**src/rtl/operand_sequencer_if.sv**
```systemverilog
// Operand sequencer bus: raw switch/key inputs toward the sequencer and the
// registered operand set it presents to the arithmetic unit and display path.
interface operand_sequencer_if;
  logic [3:0] sw;
  logic       key_enter_n;
  logic       key_cancel_n;
  logic [3:0] X;
  logic [3:0] Y;
  logic [1:0] select;
  logic       valid;
  logic [1:0] state;

  // Board side: drives switches and buttons, observes the operand set
  modport master (
    output sw, key_enter_n, key_cancel_n,
    input  X, Y, select, valid, state
  );

  // Sequencer side: consumes switches and buttons, produces the operand set
  modport slave (
    input  sw, key_enter_n, key_cancel_n,
    output X, Y, select, valid, state
  );
endinterface

```
**src/rtl/operand_sequencer.sv**
```systemverilog
// Operand sequencer: synchronizes and debounces the enter/cancel buttons and
// walks X -> Y -> operation entry, holding a registered operand set for the
// combinational arithmetic unit. valid marks a complete, committed set.
module operand_sequencer #(
  parameter int DEBOUNCE_CYCLES = 500000,
  parameter int CNT_W           = 20
) (
  input logic             clk,
  input logic             reset,
  operand_sequencer_if.slave bus
);

  typedef enum logic [1:0] {
    S_X   = 2'd0,
    S_Y   = 2'd1,
    S_OP  = 2'd2,
    S_RUN = 2'd3
  } state_t;

  localparam logic [CNT_W-1:0] CNT_LAST = CNT_W'(DEBOUNCE_CYCLES - 1);

  logic             enterMeta_q, enterSync_q;
  logic             cancelMeta_q, cancelSync_q;
  logic [3:0]       swMeta_q, swSync_q;

  logic             enterLevel_q, enterLevel_d;
  logic [CNT_W-1:0] enterCnt_q, enterCnt_d;
  logic             enterPress_q, enterPress_d;

  logic             cancelLevel_q, cancelLevel_d;
  logic [CNT_W-1:0] cancelCnt_q, cancelCnt_d;
  logic             cancelPress_q, cancelPress_d;

  state_t           state_q;
  logic [3:0]       x_q, y_q;
  logic [1:0]       select_q;
  logic             valid_q;

  // Two-flop synchronizers; keys idle high (released), switches idle low
  always_ff @(posedge clk or posedge reset) begin
    if (reset) begin
      enterMeta_q  <= 1'b1;
      enterSync_q  <= 1'b1;
      cancelMeta_q <= 1'b1;
      cancelSync_q <= 1'b1;
      swMeta_q     <= '0;
      swSync_q     <= '0;
    end else begin
      enterMeta_q  <= bus.key_enter_n;
      enterSync_q  <= enterMeta_q;
      cancelMeta_q <= bus.key_cancel_n;
      cancelSync_q <= cancelMeta_q;
      swMeta_q     <= bus.sw;
      swSync_q     <= swMeta_q;
    end
  end

  // Enter debounce: count consecutive disagreeing cycles, accept the new level
  // after DEBOUNCE_CYCLES of them, and flag a press only on a falling level
  always_comb begin
    enterLevel_d = enterLevel_q;
    enterCnt_d   = '0;
    enterPress_d = 1'b0;
    if (enterSync_q != enterLevel_q) begin
      if (enterCnt_q == CNT_LAST) begin
        enterLevel_d = enterSync_q;
        enterPress_d = ~enterSync_q;
      end else begin
        enterCnt_d = enterCnt_q + CNT_W'(1);
      end
    end
  end

  // Cancel debounce: same scheme as enter, fully independent
  always_comb begin
    cancelLevel_d = cancelLevel_q;
    cancelCnt_d   = '0;
    cancelPress_d = 1'b0;
    if (cancelSync_q != cancelLevel_q) begin
      if (cancelCnt_q == CNT_LAST) begin
        cancelLevel_d = cancelSync_q;
        cancelPress_d = ~cancelSync_q;
      end else begin
        cancelCnt_d = cancelCnt_q + CNT_W'(1);
      end
    end
  end

  // Debounce state registers; press pulses last exactly one cycle
  always_ff @(posedge clk or posedge reset) begin
    if (reset) begin
      enterLevel_q  <= 1'b1;
      enterCnt_q    <= '0;
      enterPress_q  <= 1'b0;
      cancelLevel_q <= 1'b1;
      cancelCnt_q   <= '0;
      cancelPress_q <= 1'b0;
    end else begin
      enterLevel_q  <= enterLevel_d;
      enterCnt_q    <= enterCnt_d;
      enterPress_q  <= enterPress_d;
      cancelLevel_q <= cancelLevel_d;
      cancelCnt_q   <= cancelCnt_d;
      cancelPress_q <= cancelPress_d;
    end
  end

  // Entry sequence; cancel has priority and discards a coincident enter
  always_ff @(posedge clk or posedge reset) begin
    if (reset) begin
      state_q  <= S_X;
      x_q      <= '0;
      y_q      <= '0;
      select_q <= '0;
      valid_q  <= 1'b0;
    end else if (cancelPress_q) begin
      state_q  <= S_X;
      x_q      <= '0;
      y_q      <= '0;
      select_q <= '0;
      valid_q  <= 1'b0;
    end else if (enterPress_q) begin
      case (state_q)
        S_X: begin
          x_q     <= swSync_q;
          state_q <= S_Y;
        end
        S_Y: begin
          y_q     <= swSync_q;
          state_q <= S_OP;
        end
        S_OP: begin
          select_q <= swSync_q[1:0];
          valid_q  <= 1'b1;
          state_q  <= S_RUN;
        end
        S_RUN: begin
          valid_q <= 1'b0;
          state_q <= S_X;
        end
        default: begin
          state_q <= S_X;
        end
      endcase
    end
  end

  assign bus.X      = x_q;
  assign bus.Y      = y_q;
  assign bus.select = select_q;
  assign bus.valid  = valid_q;
  assign bus.state  = state_q;

endmodule
```
**src/flat_wrapper.sv**
```systemverilog
// flat-port wrapper written by rule: the top's interface ports become plain ports
module operand_sequencer_flat 
#(
  parameter int DEBOUNCE_CYCLES = 500000,
  parameter int CNT_W           = 20
)
  (clk, reset, bus_sw, bus_key_enter_n, bus_key_cancel_n, bus_X, bus_Y, bus_select, bus_valid, bus_state);
  operand_sequencer_if bus_i ();
  input logic clk;
  input logic reset;
  input wire logic [$bits(bus_i.sw)-1:0] bus_sw;
  input wire logic [$bits(bus_i.key_enter_n)-1:0] bus_key_enter_n;
  input wire logic [$bits(bus_i.key_cancel_n)-1:0] bus_key_cancel_n;
  output wire logic [$bits(bus_i.X)-1:0] bus_X;
  output wire logic [$bits(bus_i.Y)-1:0] bus_Y;
  output wire logic [$bits(bus_i.select)-1:0] bus_select;
  output wire logic [$bits(bus_i.valid)-1:0] bus_valid;
  output wire logic [$bits(bus_i.state)-1:0] bus_state;
  assign bus_i.sw = bus_sw;
  assign bus_i.key_enter_n = bus_key_enter_n;
  assign bus_i.key_cancel_n = bus_key_cancel_n;
  assign bus_X = bus_i.X;
  assign bus_Y = bus_i.Y;
  assign bus_select = bus_i.select;
  assign bus_valid = bus_i.valid;
  assign bus_state = bus_i.state;
  operand_sequencer #(.DEBOUNCE_CYCLES(DEBOUNCE_CYCLES), .CNT_W(CNT_W)) u_core (.clk(clk), .reset(reset), .bus(bus_i));
endmodule
```
**config.mk**
```make
export PLATFORM = ihp-sg13g2
export DESIGN_NAME = operand_sequencer_flat
export DESIGN_NICKNAME = d
export VERILOG_FILES = /design/src/rtl/operand_sequencer_if.sv /design/src/rtl/operand_sequencer.sv /design/src/flat_wrapper.sv
export SDC_FILE = /design/constraint.sdc
export NUM_CORES = 1
export LEC_CHECK = 0
export ABC_AREA = 1
export ABC_CLOCK_PERIOD_IN_PS = 1800
export BUFFER_PORTS_ARGS = -buffer_cell sg13g2_buf_2
export CAP_MARGIN = 20
export CORE_ASPECT_RATIO = 1.25
export CORE_MARGIN = 20
export CORE_UTILIZATION = 25
export DETAILED_ROUTE_END_ITERATION = 10
export GPL_ROUTABILITY_DRIVEN = 0
export REMOVE_ABC_BUFFERS = 1
export SLEW_MARGIN = 20
export SYNTH_ARGS = -nofsm -noshare
export SYNTH_HDL_FRONTEND = slang
export SYNTH_SLANG_ARGS = --single-unit
```
**constraint.sdc**
```tcl
create_clock -name clk -period 1.8 [get_ports clk]
set_clock_uncertainty 0.05 [all_clocks]
set_input_delay 0.09 -clock clk [delete_from_list [all_inputs] [get_ports clk]]
set_output_delay 0.09 -clock clk [all_outputs]
set_load 0.01 [all_outputs]
```
==> flow_summary.toml, run 1 <==
[logic_synthesis]
ys_warn_count = 1
netlist_top_cells_area = "dfrbpq_1 (63%), nor2_1 (6.7%), nor3_1 (5.8%)"
ys_ff_latch = 69
synth_common_cells = "dfrbpq_1 (69), inv_1 (50), nor2_1 (49)"
seq_area_frac_synth_pct = 63.24
yosysUniqueCellTypes = 21
synthMostInstantiatedCell = "dfrbpq_1"
yosys.area.top_type = "dfrbpq_1"
synth_top_area_share_pct = 63.24
netlist_area_um2 = 5345
ys.flop_type = "dfrbpq_1"
syn_inst = 301
syn_area_per_cell_um2 = 17.76

[sta]
fanout_violations = 1
fin_crit_sh_pct = 96.92
worstMarginPinSlew_ns = 0.2760
period_needed_ns = 1.745
timing.setup.tns_ns = 0
relSlewSlack_pct = 88.99
rsz0062_at_grt = "yes"
setup_violations = 0
fin_ws_ns = 0.05545
max_freq_mhz = 573.2
finalHoldViolCount = 0
slew_viol_final = 0

[global_routing]
grt_pass1_wl_um = 13010
grt_max_degree = 17
grt_pass1_vias = 2255
track_usage_pct = 3.291
antenna_found_initial = 0
grt_overflow_total = 0

[route]
dr.pass1.iters = 4
ant_nets = 0
via_per_inst = 5.580
drc = 0
wl_per_cell_um = 20.50
wl_um = 7770
vias = 2115
drt_iter0_drc = 86

[pwr]
power.leakage_nw = 923.3
power-per-cell-area_nw_per_um2 = 611.4
ir_worst_vdd_v = 0.004091
power.total_w = 0.004044

[critical_path]
crit_fanout = 5
critical_path_class = "reg2reg"
cp_data_arrival_time_ns = 1.86
rr_worst_depth = 10
end_kind = "register"
cp-start-kind = "register"
required_ns = 1.92

[final_layout]
final_cells = 379
post-route-cell-area_um2 = 6613
drive_gt1_share_pct = 14.51
diodes = 0
fill_cells = 1327
nets = 378
area_delta_synth_final_pct = 23.73

[placed_design]
dpl_worst_slack_ns = 0.1040
io_buffers = 20
post-dp-hpwl_um = 5598
place_area_um2 = 5607
dp_cells = 332

[floorplanning]
die_x_um = 170.8
fp.coreArea_um2 = 20730
start_util_pct = 25.79
rows = 42
taps = 0
ioPinCount = 21
die_h_um = 203.5
fp.dieArea_um2 = 34750

[cts]
cts.htree.levels = 4
clock-root-buffer = "buf_8"
clock_sink_count = 69
clockBufferDepth = 2
insertion_delay_ns = 0.29
cts_tree = "done"
cts_buffers = 17
path_clk_slew_ns = 0.03

[run]
cap_violations = 0

[status]
violations = "fanout limit"
status = "complete, but fails checks"

[min_path]
worstHoldPathType = "in2async"
## per-stage QoR
step	hold WS, ns	utilization, %
3_5_place_dp	0.1323	27.05
5_1_grt	0.05252	31.91
4_1_cts	0.04708	31.43
2_1_floorplan	0.07223	-
6_report	0.04403	31.91
3_3_place_gp	0.1327	27.05
## state kept, by name, summed over array words and instances, names as in the netlist, 2 cells and up
signal,cells
u_core.swSync_q,4
u_core.bus.Y,4
u_core.enterCnt_q,20
u_core.bus.X,4
u_core.swMeta_q,4
u_core.cancelCnt_q,20
u_core.bus.state,2
u_core.bus.select,2
## logic make-up after synthesis
family	after synthesis	share of synthesized area [%]
flip-flops	69	63.24
buffers and inverters	52	5.363
AND/OR/NAND/NOR	159	26.61
multiplexers	6	2.037
XOR/XNOR	2	0.5431
AO/OA/AOI/OAI	13	2.206
## final timing paths
| kind | slack [ns] | end | start |
|---|---|---|---|
| setup / recovery | 0.06 | u_core.enterCnt_q[18] | u_core.enterCnt_q[0] |
| hold / removal | 0.04 | u_core.enterLevel_q | reset |
| setup reg to reg | 0.06 | u_core.enterCnt_q[18] | u_core.enterCnt_q[0] |
| hold reg to reg | 0.14 | u_core.cancelSync_q | u_core.cancelMeta_q |
| max in group asynchronous | 1.12 | u_core.cancelCnt_q[7] | reset |
| min in group clk | 0.14 | u_core.cancelSync_q | u_core.cancelMeta_q |
## critical path, cell delays in order, from the launching register on
cell and delay, ns:
dfrbpq_2 0.19, nand2_2 0.07, nor3_2 0.14, nand4_1 0.21
nor3_2 0.18, nand4_1 0.27, nor3_2 0.21, nand3_1 0.14
buf_1 0.09, nand2_1 0.04, a21oi_1 0.04
## cell usage in the layout, fill, tap and decap left out
master	synthesis	layout
nand2b_1	2	2
dfrbpq_1	69	67
nor4_1	5	5
nand3_1	8	8
nor2_1	49	49
inv_1	50	61
nand2b_2	1	1
nor4_2	2	2
buf_2	0	21
dfrbpq_2	0	2
o21ai_1	6	6
nor2b_1	4	4
mux2_1	6	6
nand2_2	2	2
nor3_2	6	6
buf_8	0	1
a21oi_1	7	7
dlygate4sd3_1	0	6
xor2_1	2	2
nor2b_2	4	4
buf_1	2	25
and3_1	2	2
nor3_1	34	34
nand2_1	31	31
buf_16	0	16
nand4_1	9	9
## power by group
part            total, W  internal [W]  switching, W
Clock            0.00188       0.00135      0.000538
Combinational  0.0000625     0.0000231     0.0000394
Sequential       0.00210       0.00209    0.00000650
## layer usage
| layer | routed length, um | global-route usage, % | up-vias | part of all wire (%) |
|---|---|---|---|---|
| Metal1 | - | - | 1176 | - |
| Metal2 | 4385 | 8.333 | 925 | 56 |
| Metal3 | 3350 | 5.155 | 14 | 43 |
| Metal4 | 34 | 0 | 0 | 0.44 |
| Metal5 | 0 | 0 | - | 0 |
## area by class of cell
class                      count  area (um^2)  area share [%]
clock buffer                  17        749.3           11.33
clock inverter                11        59.88          0.9053
inverter                      50        272.2           4.115
multi-input combinational    180         1678           25.38
sequential                    69         3384           51.17
timing repair buffer          52        469.9           7.106
## timing repair
action	CTS	global route
gates resized for setup	0	2
hold endpoints to repair	6	0
setup buffers	0	13
endpoints found under the setup margin	0	10
hold buffers	6	0
No activity file was read; power rests on OpenSTA's default activity.
==> inputs of run 2 (changes only) <==
- CORE_UTILIZATION: 25 -> 45
- RECOVER_POWER: default -> 25
==> run 2 against run 1 <==
Effect of this change:
- the flow still finishes with violations (fanout limit)
- via count decreased by 0.33%
- routed wire length fell by 4.6%
- flip-flop and latch count did not move
- final area down 6.4%
- first-iteration DRC count decreased by 21%
- power down 19%
- sequential share of layout area grew 3.4 points
- hold slack got worse by 0.036 ns
- register-to-register slack improved by 0.12 ns
- non-clock buffer count shrank 9
- largest cell class unchanged
==> flow_summary.toml, run 2 (synthesis results as in run 1) <==
[status]
status = "complete, but fails checks"
violations = "fanout limit"

[cts]
cts_buffers = 17
clock-root-buffer = "buf_4"
clock_sink_count = 69
cts_tree = "done"
clockBufferDepth = 2
path_clk_slew_ns = 0.03
insertion_delay_ns = 0.33
ctsResizeCount = 0
cts.htree.levels = 4

[floorplanning]
fp.dieArea_um2 = 22250
taps = 0
die_h_um = 161.9
ioPinCount = 21
start_util_pct = 47.05
die_x_um = 137.5
rows = 31
fp.coreArea_um2 = 11360

[route]
drc = 0
via_per_inst = 5.697
metal3WireLength_um = 3101
vias = 2108
wl_per_cell_um = 20.04
ant_nets = 0
top_layer = "Metal4"
wirelength_metal2_um = 4241
wl_um = 7413
dr.pass1.iters = 4
drt_iter0_drc = 68
wl_metal4_um = 71

[global_routing]
track_usage_pct = 5.096
antenna_found_initial = 0
grt_max_degree = 17
grt_pass1_wl_um = 12650
grt_pass1_vias = 2166
grt_overflow_total = 0

[final_layout]
final_cells = 370
nets = 369
mostFrequentLayoutCells = "dfrbpq_1 (69), inv_1 (61), nor2_1 (49), nor3_1 (34), nand2_1 (31)"
fill_cells = 625
area_delta_synth_final_pct = 15.82
biggestRegsByFlops = "u_core.cancelCnt_q x20, u_core.enterCnt_q x20"
drive_gt1_share_pct = 14.05
post-route-cell-area_um2 = 6191
diodes = 0
mostFrequentLayoutCell = "dfrbpq_1"

[pwr]
power.leakage_nw = 354.5
power-per-cell-area_nw_per_um2 = 526.5
clockPowerShare_pct = 33.9
ir_worst_vdd_v = 0.002664
switching_share_pct = 14.21
pwr-share-comb_pct = 1.9
p_seq_share_pct = 64.2
p_switching_w = 0.0004631
intPower_w = 0.002796

[sta]
finalHoldViolCount = 0
max_freq_mhz = 614.7
fanout_violations = 1
timing.setup.tns_ns = 0
fin_crit_sh_pct = 90.38
worstMarginPinSlew_ns = 0.3049
slew_viol_final = 0
rsz0062_at_grt = "no"
setup_violations = 0
period_needed_ns = 1.627
relSlewSlack_pct = 87.84

[placed_design]
dp_cells = 334
place_area_um2 = 5621
post-dp-hpwl_um = 5454
io_buffers = 20

[critical_path]
cp_cell_sequence = "nand2_2 > nor3_2 > nand4_1 > nor3_2 > nand4_1 > buf_2 > nor3_2 > nand3_1 > nand2b_2 > nor2b_2"
critPathMaxStageDelay_ns = 0.20
path_common_cell = "nor3_2"
slowest_stage = "dfrbpq_1"
end_kind = "register"
cp-start-kind = "register"
required_ns = 1.97
cp_data_arrival_time_ns = 1.79
critical_path_class = "reg2reg"
crit_fanout = 5
r2r_slack_ns = 0.17

[min_path]
worstHoldPathType = "in2async"

[run]
cap_violations = 0
## run 2: cell types whose count changed in the layout (fill, tap and decap cells not counted)
cell,delta
buf_4,+2
buf_8,+15
buf_2,-2
dfrbpq_2,-2
buf_1,-8
dfrbpq_1,+2
buf_16,-16
## run 2: area by class of cell
| class | count | area, um^2 | area share (%) |
|---|---|---|---|
| Sequential cell | 69 | 3380 | 54.60 |
| Multi-Input combinational cell | 180 | 1678 | 27.11 |
| Timing Repair Buffer | 43 | 408.2 | 6.594 |
| Clock buffer | 17 | 391.9 | 6.331 |
| Inverter | 50 | 272.2 | 4.396 |
| Clock inverter | 11 | 59.88 | 0.9672 |
## run 2: worst paths after layout
kind,endpoint,start,cells after the start
max in group asynchronous,u_core.cancelCnt_q[12],reset,4
min in group clk,u_core.enterSync_q,u_core.enterMeta_q,0
hold / removal,u_core.bus.select[1],reset,2
hold reg to reg,u_core.enterSync_q,u_core.enterMeta_q,0
setup reg to reg,u_core.cancelCnt_q[19],u_core.cancelCnt_q[0],10
setup / recovery,u_core.cancelCnt_q[19],u_core.cancelCnt_q[0],10
## run 2: through the flow
stage | total power [W] | hold slack, ns | setup WS (ns) | util (%)
final | 0.003259 | 0.007887 | 0.1732 | 54.49
after global routing | 0.003356 | 0.01330 | 0.01583 | 54.49
after CTS | 0.003288 | 0.005198 | 0.1040 | 54.31
after detailed placement | 0.002168 | 0.1313 | 0.1114 | 49.47
after global placement | 0.002167 | 0.1315 | 0.1657 | 49.47
after floorplan | 0.002147 | 0.07223 | 0.2478 | -
## run 2: power groups by stage
stage,Sequential [W],Combinational [W],Clock (W)
2_1_floorplan,0.00211,0.0000323,0
3_3_place_gp,0.00211,0.0000546,0
3_5_place_dp,0.00211,0.0000553,0
4_1_cts,0.00209,0.0000635,0.00113
5_1_grt,0.00209,0.0000700,0.00119
6_report,0.00209,0.0000618,0.00110
## run 2: repair_timing
action	in CTS	in global routing
hold buffers	6	0
setup buffers	0	2
setup endpoints to repair	0	8
hold endpoints to repair	6	0
## run 2: worst max-delay path: cells and delay by family (launching register included)
family	cells	cell delay, ns
DFF	1	0.20
buffers and inverters	1	0.13
and+or+nand+nor	9	1.11
## run 2: per-layer routing
| metal | global-route usage (%) | up-vias |
|---|---|---|
| Metal5 | 0 | - |
| Metal4 | 0 | 0 |
| Metal3 | 7.558 | 28 |
| Metal2 | 13.65 | 909 |
| Metal1 | - | 1171 |
==> inputs of run 3 (changes only) <==
- ABC_CLOCK_PERIOD_IN_PS: 1800 -> 2100
- CORE_MARGIN: 20 -> default
- clock period: 1.8 -> 2.1 ns (I/O delays scaled with it)
==> run 3 against run 2 <==
Effect of this change:
- the run still ends with fanout limit unresolved
- non-clock buffer count is 1 lower
- largest cell class unchanged
- die area is 6.6% lower
- utilization is 0.11 points lower
- fmax is 3.5% lower
- sequential power is 14% lower
- cell count is 0.27% lower
- largest power group unchanged
- highest routed layer unchanged
==> flow_summary.toml, run 3 (synthesis results as in run 1) <==
[status]
status = "complete, but fails checks"
violations = "fanout limit"

[route]
ant_nets = 0
drc = 0
wl_per_cell_um = 19.25
drt_iter0_drc = 126
via_per_inst = 5.556
dr.pass1.iters = 5
wl_um = 7102
vias = 2050

[global_routing]
grt_pass1_vias = 2165
grt_overflow_total = 0
antenna_found_initial = 0
grt_max_degree = 17
track_usage_pct = 5.336
grt_pass1_wl_um = 12260

[floorplanning]
start_util_pct = 47.05
die_x_um = 132.5
fp.coreArea_um2 = 11360
fp.dieArea_um2 = 20780
rows = 31
die_h_um = 156.9
ioPinCount = 21
taps = 0

[placed_design]
dpl_worst_slack_ns = 0.4217
dp_cells = 335
io_buffers = 20
post-dp-hpwl_um = 5230

[pwr]
ir_worst_vdd_v = 0.003120
power.leakage_nw = 352.7
power.total_w = 0.002793
power-per-cell-area_nw_per_um2 = 452.1

[final_layout]
final_cells = 369
area_delta_synth_final_pct = 15.58
biggestRegsByFlops = "u_core.cancelCnt_q x20, u_core.enterCnt_q x20"
fin_util_pct = 54.38
drive_gt1_share_pct = 14.09
nets = 368
diodes = 0
mostFrequentLayoutCell = "dfrbpq_1"
mostFrequentLayoutCells = "dfrbpq_1 (69), inv_1 (61), nor2_1 (49), nor3_1 (34), nand2_1 (31)"

[sta]
setup_violations = 0
max_freq_mhz = 593.3
rsz0062_at_grt = "no"
fin_crit_sh_pct = 80.26
timing.setup.tns_ns = 0
period_needed_ns = 1.686
fanout_violations = 1
slew_viol_final = 0
worstMarginPinSlew_ns = 0.2917
finalHoldViolCount = 0
fin_ws_ns = 0.4144
relSlewSlack_pct = 88.36

[run]
cap_violations = 0

[critical_path]
critPathLaunch = "u_core.cancelCnt_q[0]"
end_kind = "register"
cp-start-kind = "register"
crit_fanout = 5
r2r-start = "u_core.cancelCnt_q[0]"
critical_path_class = "reg2reg"
required_ns = 2.26
cp_data_arrival_time_ns = 1.85

[cts]
postCtsSetupBuffers = 0
cts_buffers = 17
clockBufferDepth = 2
clock_sink_count = 69
hold_buffers = 6
cts.htree.levels = 4
insertion_delay_ns = 0.33
ctsResizeCount = 0
path_clk_slew_ns = 0.03
clock-root-buffer = "buf_4"
cts_tree = "done"

[min_path]
worstHoldPathType = "in2async"
[run 3: metal layers]
layer	wire length [um]	global-route usage (%)	share of wire, %
Metal2	4083	14.20	57
Metal3	2972	7.971	42
Metal4	47	0	0.66
Metal5	0	0	0
[run 3: final timing paths]
path,end,slack [ns],cells past startpoint
min reg2reg,u_core.cancelSync_q,0.14,0
max,u_core.cancelCnt_q[19],0.41,9
max in group asynchronous,u_core.cancelMeta_q,1.31,5
min,u_core.bus.valid,0.09,2
min in group clk,u_core.cancelSync_q,0.14,0
max reg2reg,u_core.cancelCnt_q[19],0.41,9
[run 3: where the power goes]
group,total (W),switching [W],internal [W]
clock network,0.000947,0.000357,0.000589
registers,0.00179,0.00000529,0.00179
logic,0.0000530,0.0000331,0.0000198
[run 3: area by class of cell]
| type | count | area, um^2 |
|---|---|---|
| timing repair buffer | 42 | 395.5 |
| sequential | 69 | 3380 |
| fill | 635 | 5184 |
| multi-input combinational | 180 | 1678 |
| clock buffer | 17 | 391.9 |
| inverter | 50 | 272.2 |
| clock inverter | 11 | 59.88 |
[run 3: through the flow]
stage               cell area [um^2]  hold slack (ns)
global placement                5632           0.1348
CTS                             6182          0.07897
global route                    6178          0.07610
detailed placement              5632           0.1342
finish                          6178          0.09136
floorplan                       5331          0.08723
[run 3: critical path, stage by stage (launching register included)]
cell and delay [ns]:
dfrbpq_1 0.21, nand2_2 0.07, nor3_2 0.12, nand4_1 0.20, nor3_2 0.16, nand4_1 0.27, nor3_2 0.19, nand3_1 0.15
nand2b_2 0.05, nor2b_2 0.09
